File: src/rtl/matrix_loader.sv
// matrix_loader: assembles two DIMxDIM signed-byte matrices (A then B, row-major) from a
// valid/ready byte stream and presents them to the multiplier. Optional framing check: MATRIX_LOADER_FRAMECHK_EN.
module matrix_loader #(
    parameter int         ELEM_W  = 8,
    parameter int         DIM     = 5,
    parameter logic [2:0] OP_MUL  = 3'b010,
    parameter logic [2:0] OP_IDLE = 3'b000
) (
    input  logic                       clk,
    input  logic                       rst_n,
    input  logic                       in_valid,
    output logic                       in_ready,
    input  logic [ELEM_W-1:0]          in_data,
    input  logic                       abort,
`ifdef MATRIX_LOADER_FRAMECHK_EN
    input  logic                       in_last,
    output logic                       frame_err,
`endif
    output logic [DIM*DIM*ELEM_W-1:0]  Aa,
    output logic [DIM*DIM*ELEM_W-1:0]  Bb,
    output logic [2:0]                 op,
    output logic                       out_valid,
    input  logic                       out_ready,
    output logic [5:0]                 load_cnt,
    output logic [15:0]                frame_cnt
);
    localparam int         NEL    = DIM * DIM;
    localparam logic [5:0] LAST_A = 6'(NEL - 1);
    localparam logic [5:0] LAST_B = 6'(2 * NEL - 1);

    typedef enum logic [1:0] {LOAD_A, LOAD_B, PRESENT} state_e;

    state_e              state_q;
    logic                ready_q;
    logic                valid_q;
    logic [2:0]          op_q;
    logic [5:0]          cnt_q;
    logic [15:0]         frames_q;
    logic [ELEM_W-1:0]   a_q [NEL];
    logic [ELEM_W-1:0]   b_q [NEL];

    logic accept;
    logic frame_bad;

    assign accept = in_valid && ready_q;

`ifdef MATRIX_LOADER_FRAMECHK_EN
    logic err_q;

    // in_last must coincide exactly with the 50th byte of a frame
    assign frame_bad = accept && (in_last != (cnt_q == LAST_B));

    always_ff @(posedge clk or negedge rst_n) begin
        if (!rst_n) begin
            err_q <= 1'b0;
        end else if (abort) begin
            err_q <= 1'b0;
        end else if (frame_bad) begin
            err_q <= 1'b1;
        end
    end

    assign frame_err = err_q;
`else
    assign frame_bad = 1'b0;
`endif

    always_ff @(posedge clk or negedge rst_n) begin
        if (!rst_n) begin
            state_q  <= LOAD_A;
            ready_q  <= 1'b0;
            valid_q  <= 1'b0;
            op_q     <= OP_IDLE;
            cnt_q    <= '0;
            frames_q <= '0;
            for (int k = 0; k < NEL; k++) begin
                a_q[k] <= '0;
                b_q[k] <= '0;
            end
        end else if (abort) begin
            state_q <= LOAD_A;
            ready_q <= 1'b1;
            valid_q <= 1'b0;
            op_q    <= OP_IDLE;
            cnt_q   <= '0;
        end else if (frame_bad) begin
            state_q <= LOAD_A;
            ready_q <= 1'b1;
            cnt_q   <= '0;
        end else begin
            case (state_q)
                LOAD_A: begin
                    ready_q <= 1'b1;
                    if (accept) begin
                        for (int k = 0; k < NEL; k++) begin
                            if (cnt_q == 6'(k)) a_q[k] <= in_data;
                        end
                        cnt_q <= cnt_q + 6'd1;
                        if (cnt_q == LAST_A) state_q <= LOAD_B;
                    end
                end
                LOAD_B: begin
                    ready_q <= 1'b1;
                    if (accept) begin
                        for (int k = 0; k < NEL; k++) begin
                            if (cnt_q == 6'(k + NEL)) b_q[k] <= in_data;
                        end
                        if (cnt_q == LAST_B) begin
                            state_q <= PRESENT;
                            ready_q <= 1'b0;
                            valid_q <= 1'b1;
                            op_q    <= OP_MUL;
                            cnt_q   <= '0;
                        end else begin
                            cnt_q <= cnt_q + 6'd1;
                        end
                    end
                end
                PRESENT: begin
                    ready_q <= 1'b0;
                    if (out_ready) begin
                        state_q  <= LOAD_A;
                        ready_q  <= 1'b1;
                        valid_q  <= 1'b0;
                        op_q     <= OP_IDLE;
                        frames_q <= frames_q + 16'd1;
                    end
                end
                default: begin
                    state_q <= LOAD_A;
                    ready_q <= 1'b1;
                    valid_q <= 1'b0;
                    op_q    <= OP_IDLE;
                    cnt_q   <= '0;
                end
            endcase
        end
    end

    for (genvar gi = 0; gi < NEL; gi++) begin : g_pack
        assign Aa[gi*ELEM_W +: ELEM_W] = a_q[gi];
        assign Bb[gi*ELEM_W +: ELEM_W] = b_q[gi];
    end

    assign in_ready  = ready_q;
    assign out_valid = valid_q;
    assign op        = op_q;
    assign load_cnt  = cnt_q;
    assign frame_cnt = frames_q;
endmodule

File: config.mk
export PLATFORM = asap7
export DESIGN_NAME = matrix_loader
export DESIGN_NICKNAME = d
export VERILOG_FILES = /design/src/rtl/matrix_loader.sv
export SDC_FILE = /design/constraint.sdc
export NUM_CORES = 1
export LEC_CHECK = 0
export BUFFER_PORTS_ARGS = -buffer_cell BUFx2_ASAP7_75t_R
export CAP_MARGIN = 25
export CORE_ASPECT_RATIO = 1.2
export CORE_MARGIN = 1
export CORE_UTILIZATION = 40
export CORNER = BC
export CTS_CLUSTER_DIAMETER = 20
export DETAILED_ROUTE_END_ITERATION = 8
export PLACE_DENSITY_LB_ADDON = 0.3
export SLEW_MARGIN = 10
export SYNTH_ARGS = -nofsm -noshare
export SYNTH_HDL_FRONTEND = slang
export SYNTH_SLANG_ARGS = --single-unit
File: constraint.sdc
# times in ps, capacitances in fF
create_clock -name clk -period 655 [get_ports clk]
set_input_delay 196.5 -clock clk [delete_from_list [all_inputs] [get_ports clk]]
set_output_delay 196.5 -clock clk [all_outputs]
set_load 10 [all_outputs]
File: asap7_excerpts/config.mk
# From asap7/config.mk (excerpt)
# A value set with ?= is a default, which the design's own settings replace.
export DONT_USE_CELLS          = *x1p*_ASAP7* *xp*_ASAP7*
export DONT_USE_CELLS          += SDF* ICG*
export MIN_ROUTING_LAYER       ?= M2
export MIN_CLK_ROUTING_LAYER   ?= M4
export MAX_ROUTING_LAYER       ?= M7
File: asap7_excerpts/tech.lef
# From asap7/lef/asap7_tech_1x_201209.lef (excerpt)
LAYER M2
  TYPE ROUTING ;
  DIRECTION HORIZONTAL ;
  WIDTH 0.018 ;
  PITCH 0.045 0.036 ;
END M2
LAYER M3
  TYPE ROUTING ;
  DIRECTION VERTICAL ;
  PITCH 0.036 ;
  WIDTH 0.018 ;
END M3
LAYER M4
  TYPE ROUTING ;
  DIRECTION HORIZONTAL ;
  PITCH 0.048 ;
  WIDTH 0.024 ;
END M4
LAYER M5
  TYPE ROUTING ;
  DIRECTION VERTICAL ;
  PITCH 0.048 ;
  WIDTH 0.024 ;
END M5
LAYER M6
  TYPE ROUTING ;
  DIRECTION HORIZONTAL ;
  PITCH 0.064 ;
  WIDTH 0.032 ;
END M6
LAYER M7
  TYPE ROUTING ;
  DIRECTION VERTICAL ;
  PITCH 0.064 ;
  WIDTH 0.032 ;
  TYPE ROUTING ;
  DIRECTION VERTICAL ;
END M7
# From asap7/lef/asap7sc7p5t_28_R_1x_220121a.lef (excerpt)
SITE asap7sc7p5t
  CLASS CORE ;
  SIZE 0.054 BY 0.270 ;
END asap7sc7p5t
File: asap7_excerpts/setRC.tcl
# From asap7/setRC.tcl (excerpt)
# kohm/um and fF/um, for estimates until the routed wires are extracted.
set_layer_rc -layer M2 -resistance 4.62311E-02 -capacitance 1.84542E-01
set_layer_rc -layer M3 -resistance 3.63251E-02 -capacitance 1.53955E-01
set_layer_rc -layer M4 -resistance 2.03083E-02 -capacitance 1.89434E-01
set_layer_rc -layer M5 -resistance 1.93005E-02 -capacitance 1.71593E-01
set_layer_rc -layer M6 -resistance 1.18619E-02 -capacitance 1.76146E-01
set_layer_rc -layer M7 -resistance 1.25311E-02 -capacitance 1.47030E-01
set_wire_rc -signal -resistance 3.23151E-02 -capacitance 1.73323E-01
set_wire_rc -clock -resistance 5.13971E-02 -capacitance 1.44549E-01
File: asap7_excerpts/cells.lib
/* Excerpt of the cell library that the flow read, with its values unchanged. Cells: for some kinds
   of gate, the type with the most total area after synthesis of run 1. Some cells of the worst
   setup path after synthesis of run 1 are included. Delay tables are given for some arcs of that
   path, cut to the rows and columns near its slews and loads. Of an arc's conditions, only those
   that set its delay on the path are kept. Units and nominal conditions, the same in each file, are
   given once. Other cells, attributes and tables are omitted. */
/* asap7/lib/NLDM/asap7sc7p5t_AO_RVT_FF_nldm_211120.lib.gz */
library (asap7sc7p5t_AO_RVT_FF_nldm_211120) {
  delay_model : table_lookup;
  capacitive_load_unit (1,ff);
  leakage_power_unit : "1pW";
  time_unit : "1ps";
  voltage_unit : "1V";
  nom_temperature : 0;
  nom_voltage : 0.77;
  operating_conditions (PVT_0P77V_0C) {
    process : 1;
    temperature : 0;
    voltage : 0.77;
  }
  cell (AO21x1_ASAP7_75t_R) {
    area : 0.08748;
    leakage_power () {
      value : 82.0151;
    }
    pin (Y) {
      direction : output;
      function : "(A1 * A2) + (B)";
    }
    pin (A1) {
      direction : input;
      capacitance : 0.620008;
    }
    pin (A2) {
      direction : input;
      capacitance : 0.634173;
    }
    pin (B) {
      direction : input;
      capacitance : 0.634463;
    }
  }
}
/* asap7/lib/NLDM/asap7sc7p5t_INVBUF_RVT_FF_nldm_220122.lib.gz */
library (asap7sc7p5t_INVBUF_RVT_FF_nldm_211120) {
  lu_table_template (delay_template_7x7_x1) {
    variable_1 : input_net_transition;
    variable_2 : total_output_net_capacitance;
  }
  cell (BUFx12f_ASAP7_75t_R) {
    area : 0.26244;
    pin (Y) {
      direction : output;
      function : "A";
      timing () {
        related_pin : "A";
        timing_sense : positive_unate;
        timing_type : combinational;
        cell_fall (delay_template_7x7_x1) {
          index_1 ("5, 10, 20, 40");
          index_2 ("5.76, 11.52");
          values ( \
            "12.252, 13.9989", \
            "13.8548, 15.603", \
            "16.8647, 18.6264", \
            "21.2243, 23.0763" \
          );
        }
      }
    }
    pin (A) {
      direction : input;
      capacitance : 2.60175;
    }
  }
  cell (INVx1_ASAP7_75t_R) {
    area : 0.04374;
    leakage_power () {
      value : 32.6162;
    }
    pin (Y) {
      direction : output;
      function : "!A";
      timing () {
        related_pin : "A";
        timing_sense : negative_unate;
        timing_type : combinational;
        cell_fall (delay_template_7x7_x1) {
          index_1 ("5, 10, 20");
          index_2 ("0.72, 1.44, 2.88");
          values ( \
            "4.69356, 6.37879, 9.72935", \
            "5.91043, 7.93671, 11.3697", \
            "7.4414, 10.1602, 14.3589" \
          );
        }
      }
    }
    pin (A) {
      direction : input;
      capacitance : 0.683716;
    }
  }
}
/* asap7/lib/NLDM/asap7sc7p5t_OA_RVT_FF_nldm_211120.lib.gz */
library (asap7sc7p5t_OA_RVT_FF_nldm_211120) {
  lu_table_template (delay_template_7x7_x1) {
    variable_1 : input_net_transition;
    variable_2 : total_output_net_capacitance;
  }
  cell (OA21x2_ASAP7_75t_R) {
    area : 0.10206;
    leakage_power () {
      value : 118.393;
    }
    pin (Y) {
      direction : output;
      function : "(A1 * B) + (A2 * B)";
      timing () {
        related_pin : "B";
        timing_sense : positive_unate;
        timing_type : combinational;
        when : "(A1 * !A2)";
        cell_rise (delay_template_7x7_x1) {
          index_1 ("10, 20");
          index_2 ("1.44, 2.88");
          values ( \
            "17.1387, 19.688", \
            "18.9316, 21.4773" \
          );
        }
      }
    }
    pin (A1) {
      direction : input;
      capacitance : 0.618357;
    }
    pin (A2) {
      direction : input;
      capacitance : 0.64849;
    }
    pin (B) {
      direction : input;
      capacitance : 0.636321;
    }
  }
}
/* asap7/lib/NLDM/asap7sc7p5t_SIMPLE_RVT_FF_nldm_211120.lib.gz */
library (asap7sc7p5t_SIMPLE_RVT_FF_nldm_250407) {
  lu_table_template (delay_template_7x7) {
    variable_1 : input_net_transition;
    variable_2 : total_output_net_capacitance;
  }
  cell (NOR2x1_ASAP7_75t_R) {
    area : 0.08748;
    cell_leakage_power : 45.8729;
    leakage_power () {
      value : 45.8729;
    }
    pin (Y) {
      direction : output;
      function : "(!A * !B)";
    }
    pin (A) {
      direction : input;
      capacitance : 1.08944;
    }
    pin (B) {
      direction : input;
      capacitance : 1.10419;
    }
  }
  cell (OR4x1_ASAP7_75t_R) {
    area : 0.10206;
    pin (Y) {
      direction : output;
      function : "(A) + (B) + (C) + (D)";
      timing () {
        related_pin : "C";
        timing_sense : positive_unate;
        timing_type : combinational;
        cell_fall (delay_template_7x7) {
          index_1 ("5, 10");
          index_2 ("0.72, 1.44");
          values ( \
            "25.011, 27.8934", \
            "25.9044, 28.7735" \
          );
        }
      }
    }
    pin (A) {
      direction : input;
      capacitance : 0.65693;
    }
    pin (B) {
      direction : input;
      capacitance : 0.613645;
    }
    pin (C) {
      direction : input;
      capacitance : 0.612334;
    }
    pin (D) {
      direction : input;
      capacitance : 0.630443;
    }
  }
}
/* asap7/lib/NLDM/asap7sc7p5t_SEQ_RVT_FF_nldm_220123.lib */
library (asap7sc7p5t_SEQ_RVT_FF_nldm_220123) {
  cell (DFFASRHQNx1_ASAP7_75t_R) {
    area : 0.37908;
    leakage_power () {
      value : 190.671;
    }
    pin (QN) {
      direction : output;
      function : "IQN";
    }
    pin (CLK) {
      direction : input;
      capacitance : 0.503152;
    }
    pin (D) {
      direction : input;
      capacitance : 0.623429;
    }
    pin (RESETN) {
      direction : input;
      capacitance : 0.802909;
    }
    pin (SETN) {
      direction : input;
      capacitance : 1.16446;
    }
    ff (IQN,IQNN) {
      clear : "!SETN";
      clocked_on : "CLK";
      next_state : "!D";
      preset : "!RESETN";
    }
  }
}
* Cells and area after synthesis of run 1, for the excerpt's cell types *
instances and area
  library cell                   count  area (µm²)
  DFFASRHQNx1                    426    161.488
  AO21x1                         338    29.568
  NOR2x1                         304    26.594
  INVx1                          423    18.502
  OA21x2                         64     6.532
  OR4x1                          11     1.123
  BUFx12f                        1      0.262
  types not in the excerpt (29)  397    40.474
  total                          1964   284.543

* Cell delays on the worst setup path before layout of run 1 *
OpenSTA, ideal clock, no wires.

launch
  path type = in2reg
  input arrival = 196.5 ps

arcs
  library cell  timing arc  edges         input transition (ps)  output load (fF)  cell delay (ps)  arrival at the output (ps)
  INVx1         A -> Y      rise -> fall  0.0                    1.21              4.4              200.9
  OR5x1         E -> Y      fall -> fall  6.5                    2.41              38.4             239.3
  BUFx6f        A -> Y      fall -> fall  20.3                   6.20              18.4             257.7
  OR4x1         C -> Y      fall -> fall  9.0                    1.33              28.2             285.8
  BUFx6f        A -> Y      fall -> fall  13.1                   9.10              17.5             303.4
  BUFx12f       A -> Y      fall -> fall  11.2                   7.33              14.7             318.1
  NAND2x1       B -> Y      fall -> rise  7.3                    0.64              6.7              324.8
  OA21x2        B -> Y      rise -> rise  12.5                   0.62              16.1             340.9

at the end point
  arrival time = 340.9 ps
  data required time = 640.3 ps
  setup slack = 299.4 ps

==> out/summary.txt, run 1 <==
Mean Syn Cell Area: 0.145 sq um
Hold_ws: 42.8 ps
Crit end category: primary output
H-Tree Depth: 1
Die width: 26.3 um
Worst vdd ir: 2300 uV
Final HPWL DP: 5.07 mm
Die Y: 31.2 um
Via density: 6.81
Synth cell types: 36
Post-Route Utilization: 0.482
Post-layout min period: 454 ps
Arr. time, crit path: 257 ps
Largest net degree at the start of global routing: 120
Share of Yosys cell area claimed by the top area cell type: 0.568
Ranking of synthesized cells by area: DFFASRHQNx1, AO21x1, NOR2x1, INVx1, OA21x2
WP data required: 459 ps
Hold bufs inserted after CTS: 0
Drt initial violations: 492
First-pass GRT wire length: 11.0 mm
Final TNS setup: 0 ps
Setup ws final: 201 ps
Antenna Cells: 0
Synthesized flop and latch total: 426
Fillcell total: 3554
CORE AREA: 702 sq um
Hold_sp: frame_cnt[8]$_DFFE_PN0P_
WHS Endpoint: frame_cnt[8]$_DFFE_PN0P_
DRT antenna net count: 0
CP Cell Sequence: INVx2, BUFx2
Sequential area share after synthesis: 0.568
DRT M2 WL: 2.81 mm
YS warnings: 1
Row Count: 107
# DRC: 0
Layout Nets: 2721
Switching power of the nets: 0.000643 W
Finish-stage setup viols: 0
Most common cell in the netlist: DFFASRHQNx1
Clk Latency, worst-skew pair: 72 ps
Clk_skew: 7.85 ps
Most used DFF post-synth: DFFASRHQNx1
Worst rel slew slack: 0.279
Clock power frac: 0.366
RSZ-0062 raised after global routing: no
Transition time of the tightest slew-check pin: 231 ps
Sw Ratio: 0.325
RR Endpoint: Aa[98]$_DFFE_PN0P_
CTS tree: done
Vias: 20.0k
Cells after Synth: 1964
Internal power: 0.00133 W
WL M4: 860 um
Clock Tree Root: BUFx8
Wirelength per Cell: 2.53 um
Highest-delay cell along the critical path: DFFASRHQNx1
Reg power frac: 0.451
Total congestion overflow: 0
Clock Path Buffers: 3
Worst r2r path cells: 5
TritonCTS buffer count: 23
Post-synth top area cell: DFFASRHQNx1
Hold crit path type: register to register
Comb power frac: 0.183
Final Routed Wirelength: 7.44 mm
Power density over the cells: 5840 nW/um^2
Sink Count: 426
Crit path launch: load_cnt[2]$_DFFE_PN0P_
Die area: 822 sq um
CP Class: register to primary output
Dpl ws: 219 ps
Worst-path clk slew: 16 ps
Number of port buffers: 437
Crit Path Max Fanout: 16
CP startpoint kind: register
GP Congestion: 0.576
Share of cells above drive strength 1: 0.226
M3 wire length: 3.53 mm
Outcome: finished clean
Async SR Flop Fraction: 1.00
Hold Crit Depth: 1
Postcts setup bufs: 0
Maxcap violations: 0
F_max: 2200 MHz
Pre-antenna DRT Iters: 4
Max-slew violations: 0
Critical Path Max Stage Delay: 93 ps
Leak pwr: 192 nW
RR Startpoint: load_cnt[2]$_DFFE_PN0P_
I/O pin count: 440
Vias in the first global route: 17.9k
Final Hold Viols: 0
Cell area after synthesis: 285 sq um
FF-to-FF setup slack: 323 ps
Tcrit/Tclk final: 0.693
Synthesis-to-finish area growth: 19.0%
Initial Util: 0.405
CTS resizes: 0
Most common library cells after synthesis: DFFASRHQNx1, INVx1, AO21x1
All-layer global routing usage: 0.106
## power by group through the flow
stage / sequential [W] / combinational (W) / clock (W)
6_report: 0.000891 / 0.000361 / 0.000724
5_1_grt: 0.000893 / 0.000375 / 0.000756
4_1_cts: 0.000892 / 0.000361 / 0.000732
3_5_place_dp: 0.000911 / 0.000360 / 0
3_3_place_gp: 0.000911 / 0.000359 / 0
2_1_floorplan: 0.000903 / 0.000278 / 0
## metrics by stage
step                power, W  instances  cell area [sq um]
detailed placement   0.00127       2895                328
CTS                  0.00199       2934                338
floorplan            0.00118       2390                303
global placement     0.00127       2895                328
global route         0.00202       2936                338
finish               0.00198       2936                338
## routing by layer
metal | vias up | global-route usage | share of wire
M1 | 7030 | - | -
M2 | 11200 | 0.263 | 0.38
M5 | 0 | 0.0203 | 0.032
M7 | - | 0 | 0
M3 | 1509 | 0.209 | 0.47
M6 | 0 | 0 | 0
M4 | 261 | 0.0273 | 0.12
## worst max-delay path by stage
stage	cells past startpoint	to	slack (ps)
floorplan	8	Bb[189]$_DFFE_PN0P_	299
global placement	6	Bb[88]$_DFFE_PN0P_	219
detailed placement	6	Bb[62]$_DFFE_PN0P_	219
CTS	2	load_cnt[1]	197
global route	2	load_cnt[2]	190
finish	2	load_cnt[2]	201
## cells in the final DEF, fill, tap and decap left out
| cell type | instances |
|---|---|
| AND5x1 | 1 |
| INVx4 | 3 |
| NOR2x2 | 2 |
| AND3x1 | 28 |
| NOR2x1 | 304 |
| BUFx6f | 4 |
| INVx2 | 4 |
| AOI21x1 | 3 |
| OR2x2 | 4 |
| OA22x2 | 1 |
| NAND2x2 | 1 |
| INVx1 | 423 |
| OA21x2 | 64 |
| CKINVDCx5p33 | 1 |
| NAND3x1 | 1 |
| AO21x2 | 6 |
| TIEHIx1 | 426 |
| BUFx8 | 10 |
| DFFASRHQNx1 | 426 |
| AOI211x1 | 2 |
| BUFx2 | 438 |
| BUFx16f | 22 |
| NAND2x1 | 62 |
| OR3x1 | 18 |
| OR4x1 | 11 |
| OAI21x1 | 4 |
| CKINVDCx6p67 | 1 |
| AND2x2 | 9 |
| AND4x1 | 52 |
| BUFx3 | 7 |
| XNOR2x2 | 13 |
| TIELOx1 | 2 |
| AO21x1 | 338 |
| AND2x4 | 1 |
| BUFx12 | 3 |
| OR5x1 | 6 |
| OA211x2 | 2 |
| INVx3 | 6 |
| AND5x2 | 13 |
## cells by family after synthesis
group                  Yosys count  share of synthesized area
AO/OA/AOI/OAI                  420                      0.134
XOR/XNOR                        13                    0.00733
buffers and inverters          590                      0.118
flip-flops                     426                      0.568
other                            2                   0.000307
AND/OR/NAND/NOR                513                      0.172
## final cells by class
| class | instances | area, sq um | share of cell area |
|---|---|---|---|
| Timing Repair Buffer | 450 | 33.8 | 0.0998 |
| Multi-Input combinational cell | 946 | 89.3 | 0.264 |
| Inverter | 433 | 19.2 | 0.0567 |
| Clock inverter | 5 | 0.904 | 0.00267 |
| Sequential cell | 426 | 161 | 0.477 |
| Clock buffer | 34 | 8.84 | 0.0261 |
| Tap cell | 214 | 6.24 | 0.0184 |
| Tie cell | 428 | 18.7 | 0.0553 |
## worst max-delay path, delay by kind of cell (launching register included)
family   cells  cell delay, ps
buf+inv      2              81
flops        1              93
## state kept, by name, indices dropped and copies added, names as in the netlist
signal	count
in_ready	1
Bb	200
op	1
Aa	200
load_cnt	6
state_q	2
frame_cnt	16
Note: power is estimated with default switching activity, not from simulation.
==> inputs of run 2 (changes only) <==
Clock period 655 ps to 410 ps, I/O delays scaled along.
==> out/summary.txt, run 2 (same netlist as run 1, synthesis figures left out) <==
I/O pin count: 440 (unchanged)
Post-Place Cells: 2910 (+0.52%)
Tcrit/Tclk final: 0.869
M3 wire length: 3.68 mm (+4.4%)
Sink Count: 426 (unchanged)
Post-layout min period: 356 ps
Top Family by Delay on Critical Path: flip-flops
Share of cells above drive strength 1: 0.230 (+0.00396)
Transition time of the tightest slew-check pin: 244 ps (+13.0 ps)
CTS resizes: 0 (unchanged)
CP Cell Sequence: BUFx3, INVx3, BUFx2
Maxcap violations: 0 (unchanged)
Outcome: finished clean
Die area: 822 sq um (unchanged)
WL M4: 913 um (+6.2%)
Critical Path Max Stage Delay: 81 ps (-12 ps)
Crit Path Max Fanout: 14 (-2)
Worst-path clk slew: 14 ps (about the same)
DRT M2 WL: 2.71 mm (-3.6%)
Max-slew violations: 0 (unchanged)
Post-route cell area: 339 sq um (+0.22%)
Leak pwr: 193 nW (+0.48%)
Hold_sp: frame_cnt[8]$_DFFE_PN0P_
CP startpoint kind: register
Top Metal Used: M5
Antenna Cells: 0 (unchanged)
Arr. time, crit path: 233 ps (-24 ps)
Power density over the cells: 9350 nW/um^2 (+60%)
Clock Path Buffers: 3 (unchanged)
Row Count: 107 (unchanged)
Final HPWL DP: 5.23 mm (+3.3%)
Register area: 161 sq um (unchanged)
Postcts setup bufs: 0 (unchanged)
Final Routed Wirelength: 7.53 mm (+1.1%)
DRT antenna net count: 0 (unchanged)
Largest net degree at the start of global routing: 91 (-24%)
Die Y: 31.2 um (unchanged)
Most frequent cells in the layout: BUFx2, DFFASRHQNx1, TIEHIx1
Dpl ws: 65.0 ps (-154 ps)
Post-Route Utilization: 0.483 (+0.00108)
Layout Nets: 2733 (+0.44%)
WP data required: 287 ps (-172 ps)
Via density: 6.81 (about the same)
Clk Latency, worst-skew pair: 72 ps (about the same)
Post-DP Area: 330 sq um (+0.47%)
Total congestion overflow: 0 (unchanged)
Crit path launch: load_cnt[0]$_DFFE_PN0P_
Most common cell after layout, fill and taps aside: BUFx2
Die width: 26.3 um (unchanged)
CTS tree: done
Highest-delay cell along the critical path: DFFASRHQNx1
CP Class: register to primary output
Synthesis-to-finish area growth: 19.2%
Fillcell total: 3560 (+0.17%)
Wirelength per Cell: 2.55 um (+0.64%)
Initial Util: 0.405 (unchanged)
Hold bufs inserted after CTS: 0 (unchanged)
All-layer global routing usage: 0.106 (+0.000857)
Crit end category: primary output
Clk_skew: 6.94 ps (-0.906 ps)
Vias in the first global route: 18.1k (+0.79%)
Worst vdd ir: 3710 uV (+61%)
# DRC: 0 (unchanged)
Final TNS setup: 0 ps (unchanged)
Finish-stage setup viols: 0 (unchanged)
H-Tree Depth: 1 (unchanged)
Hold crit path type: register to register
Multi-input logic area: 89.3 sq um (unchanged)
Worst rel slew slack: 0.238 (-0.0407)
RR Startpoint: load_cnt[3]$_DFFE_PN0P_
F_max: 2810 MHz
Pre-antenna DRT Iters: 4 (unchanged)
Number of port buffers: 437 (unchanged)
Clock Tree Root: BUFx8
GP Congestion: 0.595 (+3.3%)
Vias: 20.1k (+0.49%)
Setup ws final: 53.9 ps (-147 ps)
First-pass GRT wire length: 11.0 mm (+0.63%)
Buffers & Inverters on Critical Path: 3 (+1)
Fin cells: 2950 (+0.48%)
Drt initial violations: 497 (+1.0%)
Final Hold Viols: 0 (unchanged)
CORE AREA: 702 sq um (unchanged)
RSZ-0062 raised after global routing: no
TritonCTS buffer count: 22 (-4.3%)
-- run 2: cell types whose count changed in the layout (fill, tap and decap cells not counted), moves of 2 or more --
cell and delta:
BUFx3 +11, BUFx12 +3, BUFx6f +4, INVx4 +4, BUFx8 -5, BUFx16f -2
-- run 2: where the power goes --
part / total [W] / switching, W / internal, W / leakage, nW
Sequential: 0.00142 / 0.0000553 / 0.00137 / 52.9
Combinational: 0.000583 / 0.000428 / 0.000155 / 131
Clock: 0.00117 / 0.000560 / 0.000607 / 9.13
Total: 0.00317 / 0.00104 / 0.00213 / 193
-- run 2: metal layers --
metal | up-vias | global-route usage
M1 | 7056 | -
M2 | 11300 | 0.251
M3 | 1493 | 0.220
M4 | 252 | 0.0313
M5 | 0 | 0.0182
M6 | 0 | 0
M7 | - | 0
-- run 2: final timing paths --
path | end | slack, ps | cells after the start
min | frame_cnt[8]$_DFFE_PN0P_ | 44 | 1
min in group asynchronous | Aa[158]$_DFFE_PN0P_ | 50 | 1
max in group asynchronous | Bb[144]$_DFFE_PN0P_ | 214 | 2
min reg2reg | frame_cnt[8]$_DFFE_PN0P_ | 44 | 1
max | load_cnt[0] | 54 | 3
max reg2reg | Aa[81]$_DFFE_PN0P_ | 111 | 5
-- run 2: metrics by stage --
step	power, W	hold WS, ps
floorplan	0.00189	40.0
global placement	0.00204	42.5
detailed placement	0.00204	42.6
CTS	0.00318	43.0
global route	0.00325	44.7
finish	0.00317	43.6
-- run 2: layout make-up --
class,count,share of cell area
Timing Repair Buffer,463,0.102
Multi-Input combinational cell,946,0.263
Tap cell,214,0.0184
Sequential cell,426,0.476
Clock inverter,9,0.00297
Tie cell,428,0.0552
Inverter,433,0.0566
Clock buffer,31,0.0253
==> inputs of run 3 (changes only) <==
Settings changed: REMOVE_ABC_BUFFERS set to 1.
==> out/summary.txt, run 3 (same netlist as run 1, synthesis figures left out) <==
Clock Path Buffers: 3 (unchanged)
CTS resizes: 0 (unchanged)
H-Tree Depth: 1 (unchanged)
Outcome: finished with violations
Top Metal Used: M6
I/O pin count: 440 (unchanged)
Arr. time, crit path: 246 ps (+13 ps)
F_max: 2710 MHz (-3.6%)
Pre-antenna DRT Iters: 4 (unchanged)
CP startpoint kind: register
Post-DP Area: 330 sq um (about the same)
Clock Tree Root: BUFx8
RSZ-0062 raised after global routing: no
Hold_sp: frame_cnt[8]$_DFFE_PN0P_
Antenna Cells: 0 (unchanged)
First-pass GRT wire length: 10.9 mm (-1.2%)
M3 wire length: 3.63 mm (-1.4%)
Total congestion overflow: 0 (unchanged)
Drt initial violations: 551 (+11%)
Final Routed Wirelength: 7.38 mm (-2.0%)
# DRC: 0 (unchanged)
Vias in the first global route: 18.1k (-0.094%)
WL M4: 861 um (-5.7%)
Vias: 20.1k (+0.29%)
Post-route cell area: 339 sq um (-0.14%)
Fillcell total: 3592 (+0.90%)
RR Startpoint: load_cnt[2]$_DFFE_PN0P_
CTS tree: done
TritonCTS buffer count: 23 (+4.5%)
Internal power: 0.00210 W (-1.3%)
Crit end category: primary output
Share of cells above drive strength 1: 0.231 (+0.00140)
Most frequent cells in the layout: BUFx2, DFFASRHQNx1, TIEHIx1
Clk Latency, worst-skew pair: 73 ps (+2 ps)
Synthesis-to-finish area growth: 19.1%
Initial Util: 0.405 (unchanged)
Most common cell after layout, fill and taps aside: BUFx2
Die area: 822 sq um (unchanged)
Die Y: 31.2 um (unchanged)
DRT M2 WL: 2.66 mm (-1.9%)
Maxcap violations: 0 (unchanged)
Max-slew violations: 46 (+46)
Failing checks: max-slew violations
Register area: 161 sq um (unchanged)
Setup ws final: 40.7 ps (-13.2 ps)
Sw Ratio: 0.331 (+0.00173)
Leak pwr: 193 nW (-0.31%)
GP Congestion: 0.580 (-2.5%)
Die width: 26.3 um (unchanged)
All-layer global routing usage: 0.104 (-0.00201)
Postcts setup bufs: 0 (unchanged)
CORE AREA: 702 sq um (unchanged)
Worst rel slew slack: -0.137 (-0.375)
Layout Nets: 2739 (+0.22%)
Row Count: 107 (unchanged)
Tcrit/Tclk final: 0.901 (+0.0323)
Power density over the cells: 9270 nW/um^2 (-0.89%)
Wirelength per Cell: 2.50 um (-2.2%)
Post-layout min period: 369 ps (+13.2 ps)
DRT antenna net count: 0 (unchanged)
Final HPWL DP: 5.22 mm (-0.32%)
Largest net degree at the start of global routing: 89 (-2.2%)
Clk_skew: 9.17 ps (+2.22 ps)
Crit path launch: load_cnt[2]$_DFFE_PN0P_
Finish-stage setup viols: 0 (unchanged)
Transition time of the tightest slew-check pin: 364 ps (+120 ps)
Worst vdd ir: 3480 uV (-6.1%)
WP data required: 287 ps (about the same)
CP Class: register to primary output
Hold_ws: 44.0 ps (+0.412 ps)
Number of port buffers: 437 (unchanged)
Comb power frac: 0.186 (+0.002)
Hold crit path type: register to register
Final TNS setup: 0 ps (unchanged)
Switching power of the nets: 0.00104 W (-0.51%)
Crit Path Max Fanout: 16 (+2)
Hold bufs inserted after CTS: 0 (unchanged)
Via density: 6.82 (+0.12%)
Reg power frac: 0.454 (+0.006)
Post-Route Utilization: 0.483 (-0.000685)
Dpl ws: 64.1 ps (-0.943 ps)
Sink Count: 426 (unchanged)
Multi-input logic area: 89.3 sq um (unchanged)
Final Hold Viols: 0 (unchanged)
Clock power frac: 0.360 (-0.008)
Worst-path clk slew: 14 ps (about the same)
==> run 3: changes by cell type in the layout (fill, tap and decap cells not counted) <==
cell,before,now
BUFx3,18,28
BUFx6f,8,3
BUFx2,437,441
BUFx12,6,3
INVx4,7,5
INVx5,0,2
BUFx8,5,6
CKINVDCx6p67,1,0
INVx3,7,6
==> run 3: critical path, stage by stage, from the launching register on <==
cell and delay [ps]:
DFFASRHQNx1 93, INVx2 42, BUFx2 35
==> run 3: layout make-up <==
class / instances / share of cell area
flip-flops and latches: 426 / 0.477
multi-input cells: 946 / 0.264
repair buffers: 468 / 0.103
inverters: 433 / 0.0567
tie cells: 428 / 0.0553
clock buffers: 33 / 0.0247
well taps: 214 / 0.0184
clock inverters: 7 / 0.00181
==> run 3: path summary, 6_finish.rpt <==
| path | endpoint | slack, ps | cells after the start |
|---|---|---|---|
| worst max-delay path | load_cnt[2] | 41 | 2 |
| worst min-delay path | frame_cnt[8]$_DFFE_PN0P_ | 44 | 1 |
| worst max register to register | Aa[96]$_DFFE_PN0P_ | 94 | 5 |
| worst min register to register | frame_cnt[8]$_DFFE_PN0P_ | 44 | 1 |
| max in group asynchronous | Bb[132]$_DFFE_PN0P_ | 158 | 2 |
| min in group asynchronous | Aa[168]$_DFFE_PN0P_ | 69 | 1 |
==> run 3: power groups by stage <==
stage               Combinational (W)  Clock [W]  Sequential [W]
floorplan                    0.000409          0         0.00145
global placement             0.000583          0         0.00146
detailed placement           0.000585          0         0.00146
CTS                          0.000586    0.00114         0.00143
global route                 0.000606    0.00118         0.00143
finish                       0.000584    0.00113         0.00142
==> run 3: through the flow <==
stage	instances	power, W
after floorplan	2233	0.00186
after CTS	2955	0.00315
final	2955	0.00314
after global routing	2955	0.00321
after global placement	2915	0.00204
after detailed placement	2915	0.00204
==> run 3: layer usage <==
metal	vias to the layer above	global-route usage
M6	0	0
M7	-	0
M5	2	0.0185
M3	1511	0.216
M4	269	0.0317
M2	11300	0.245
M1	7067	-
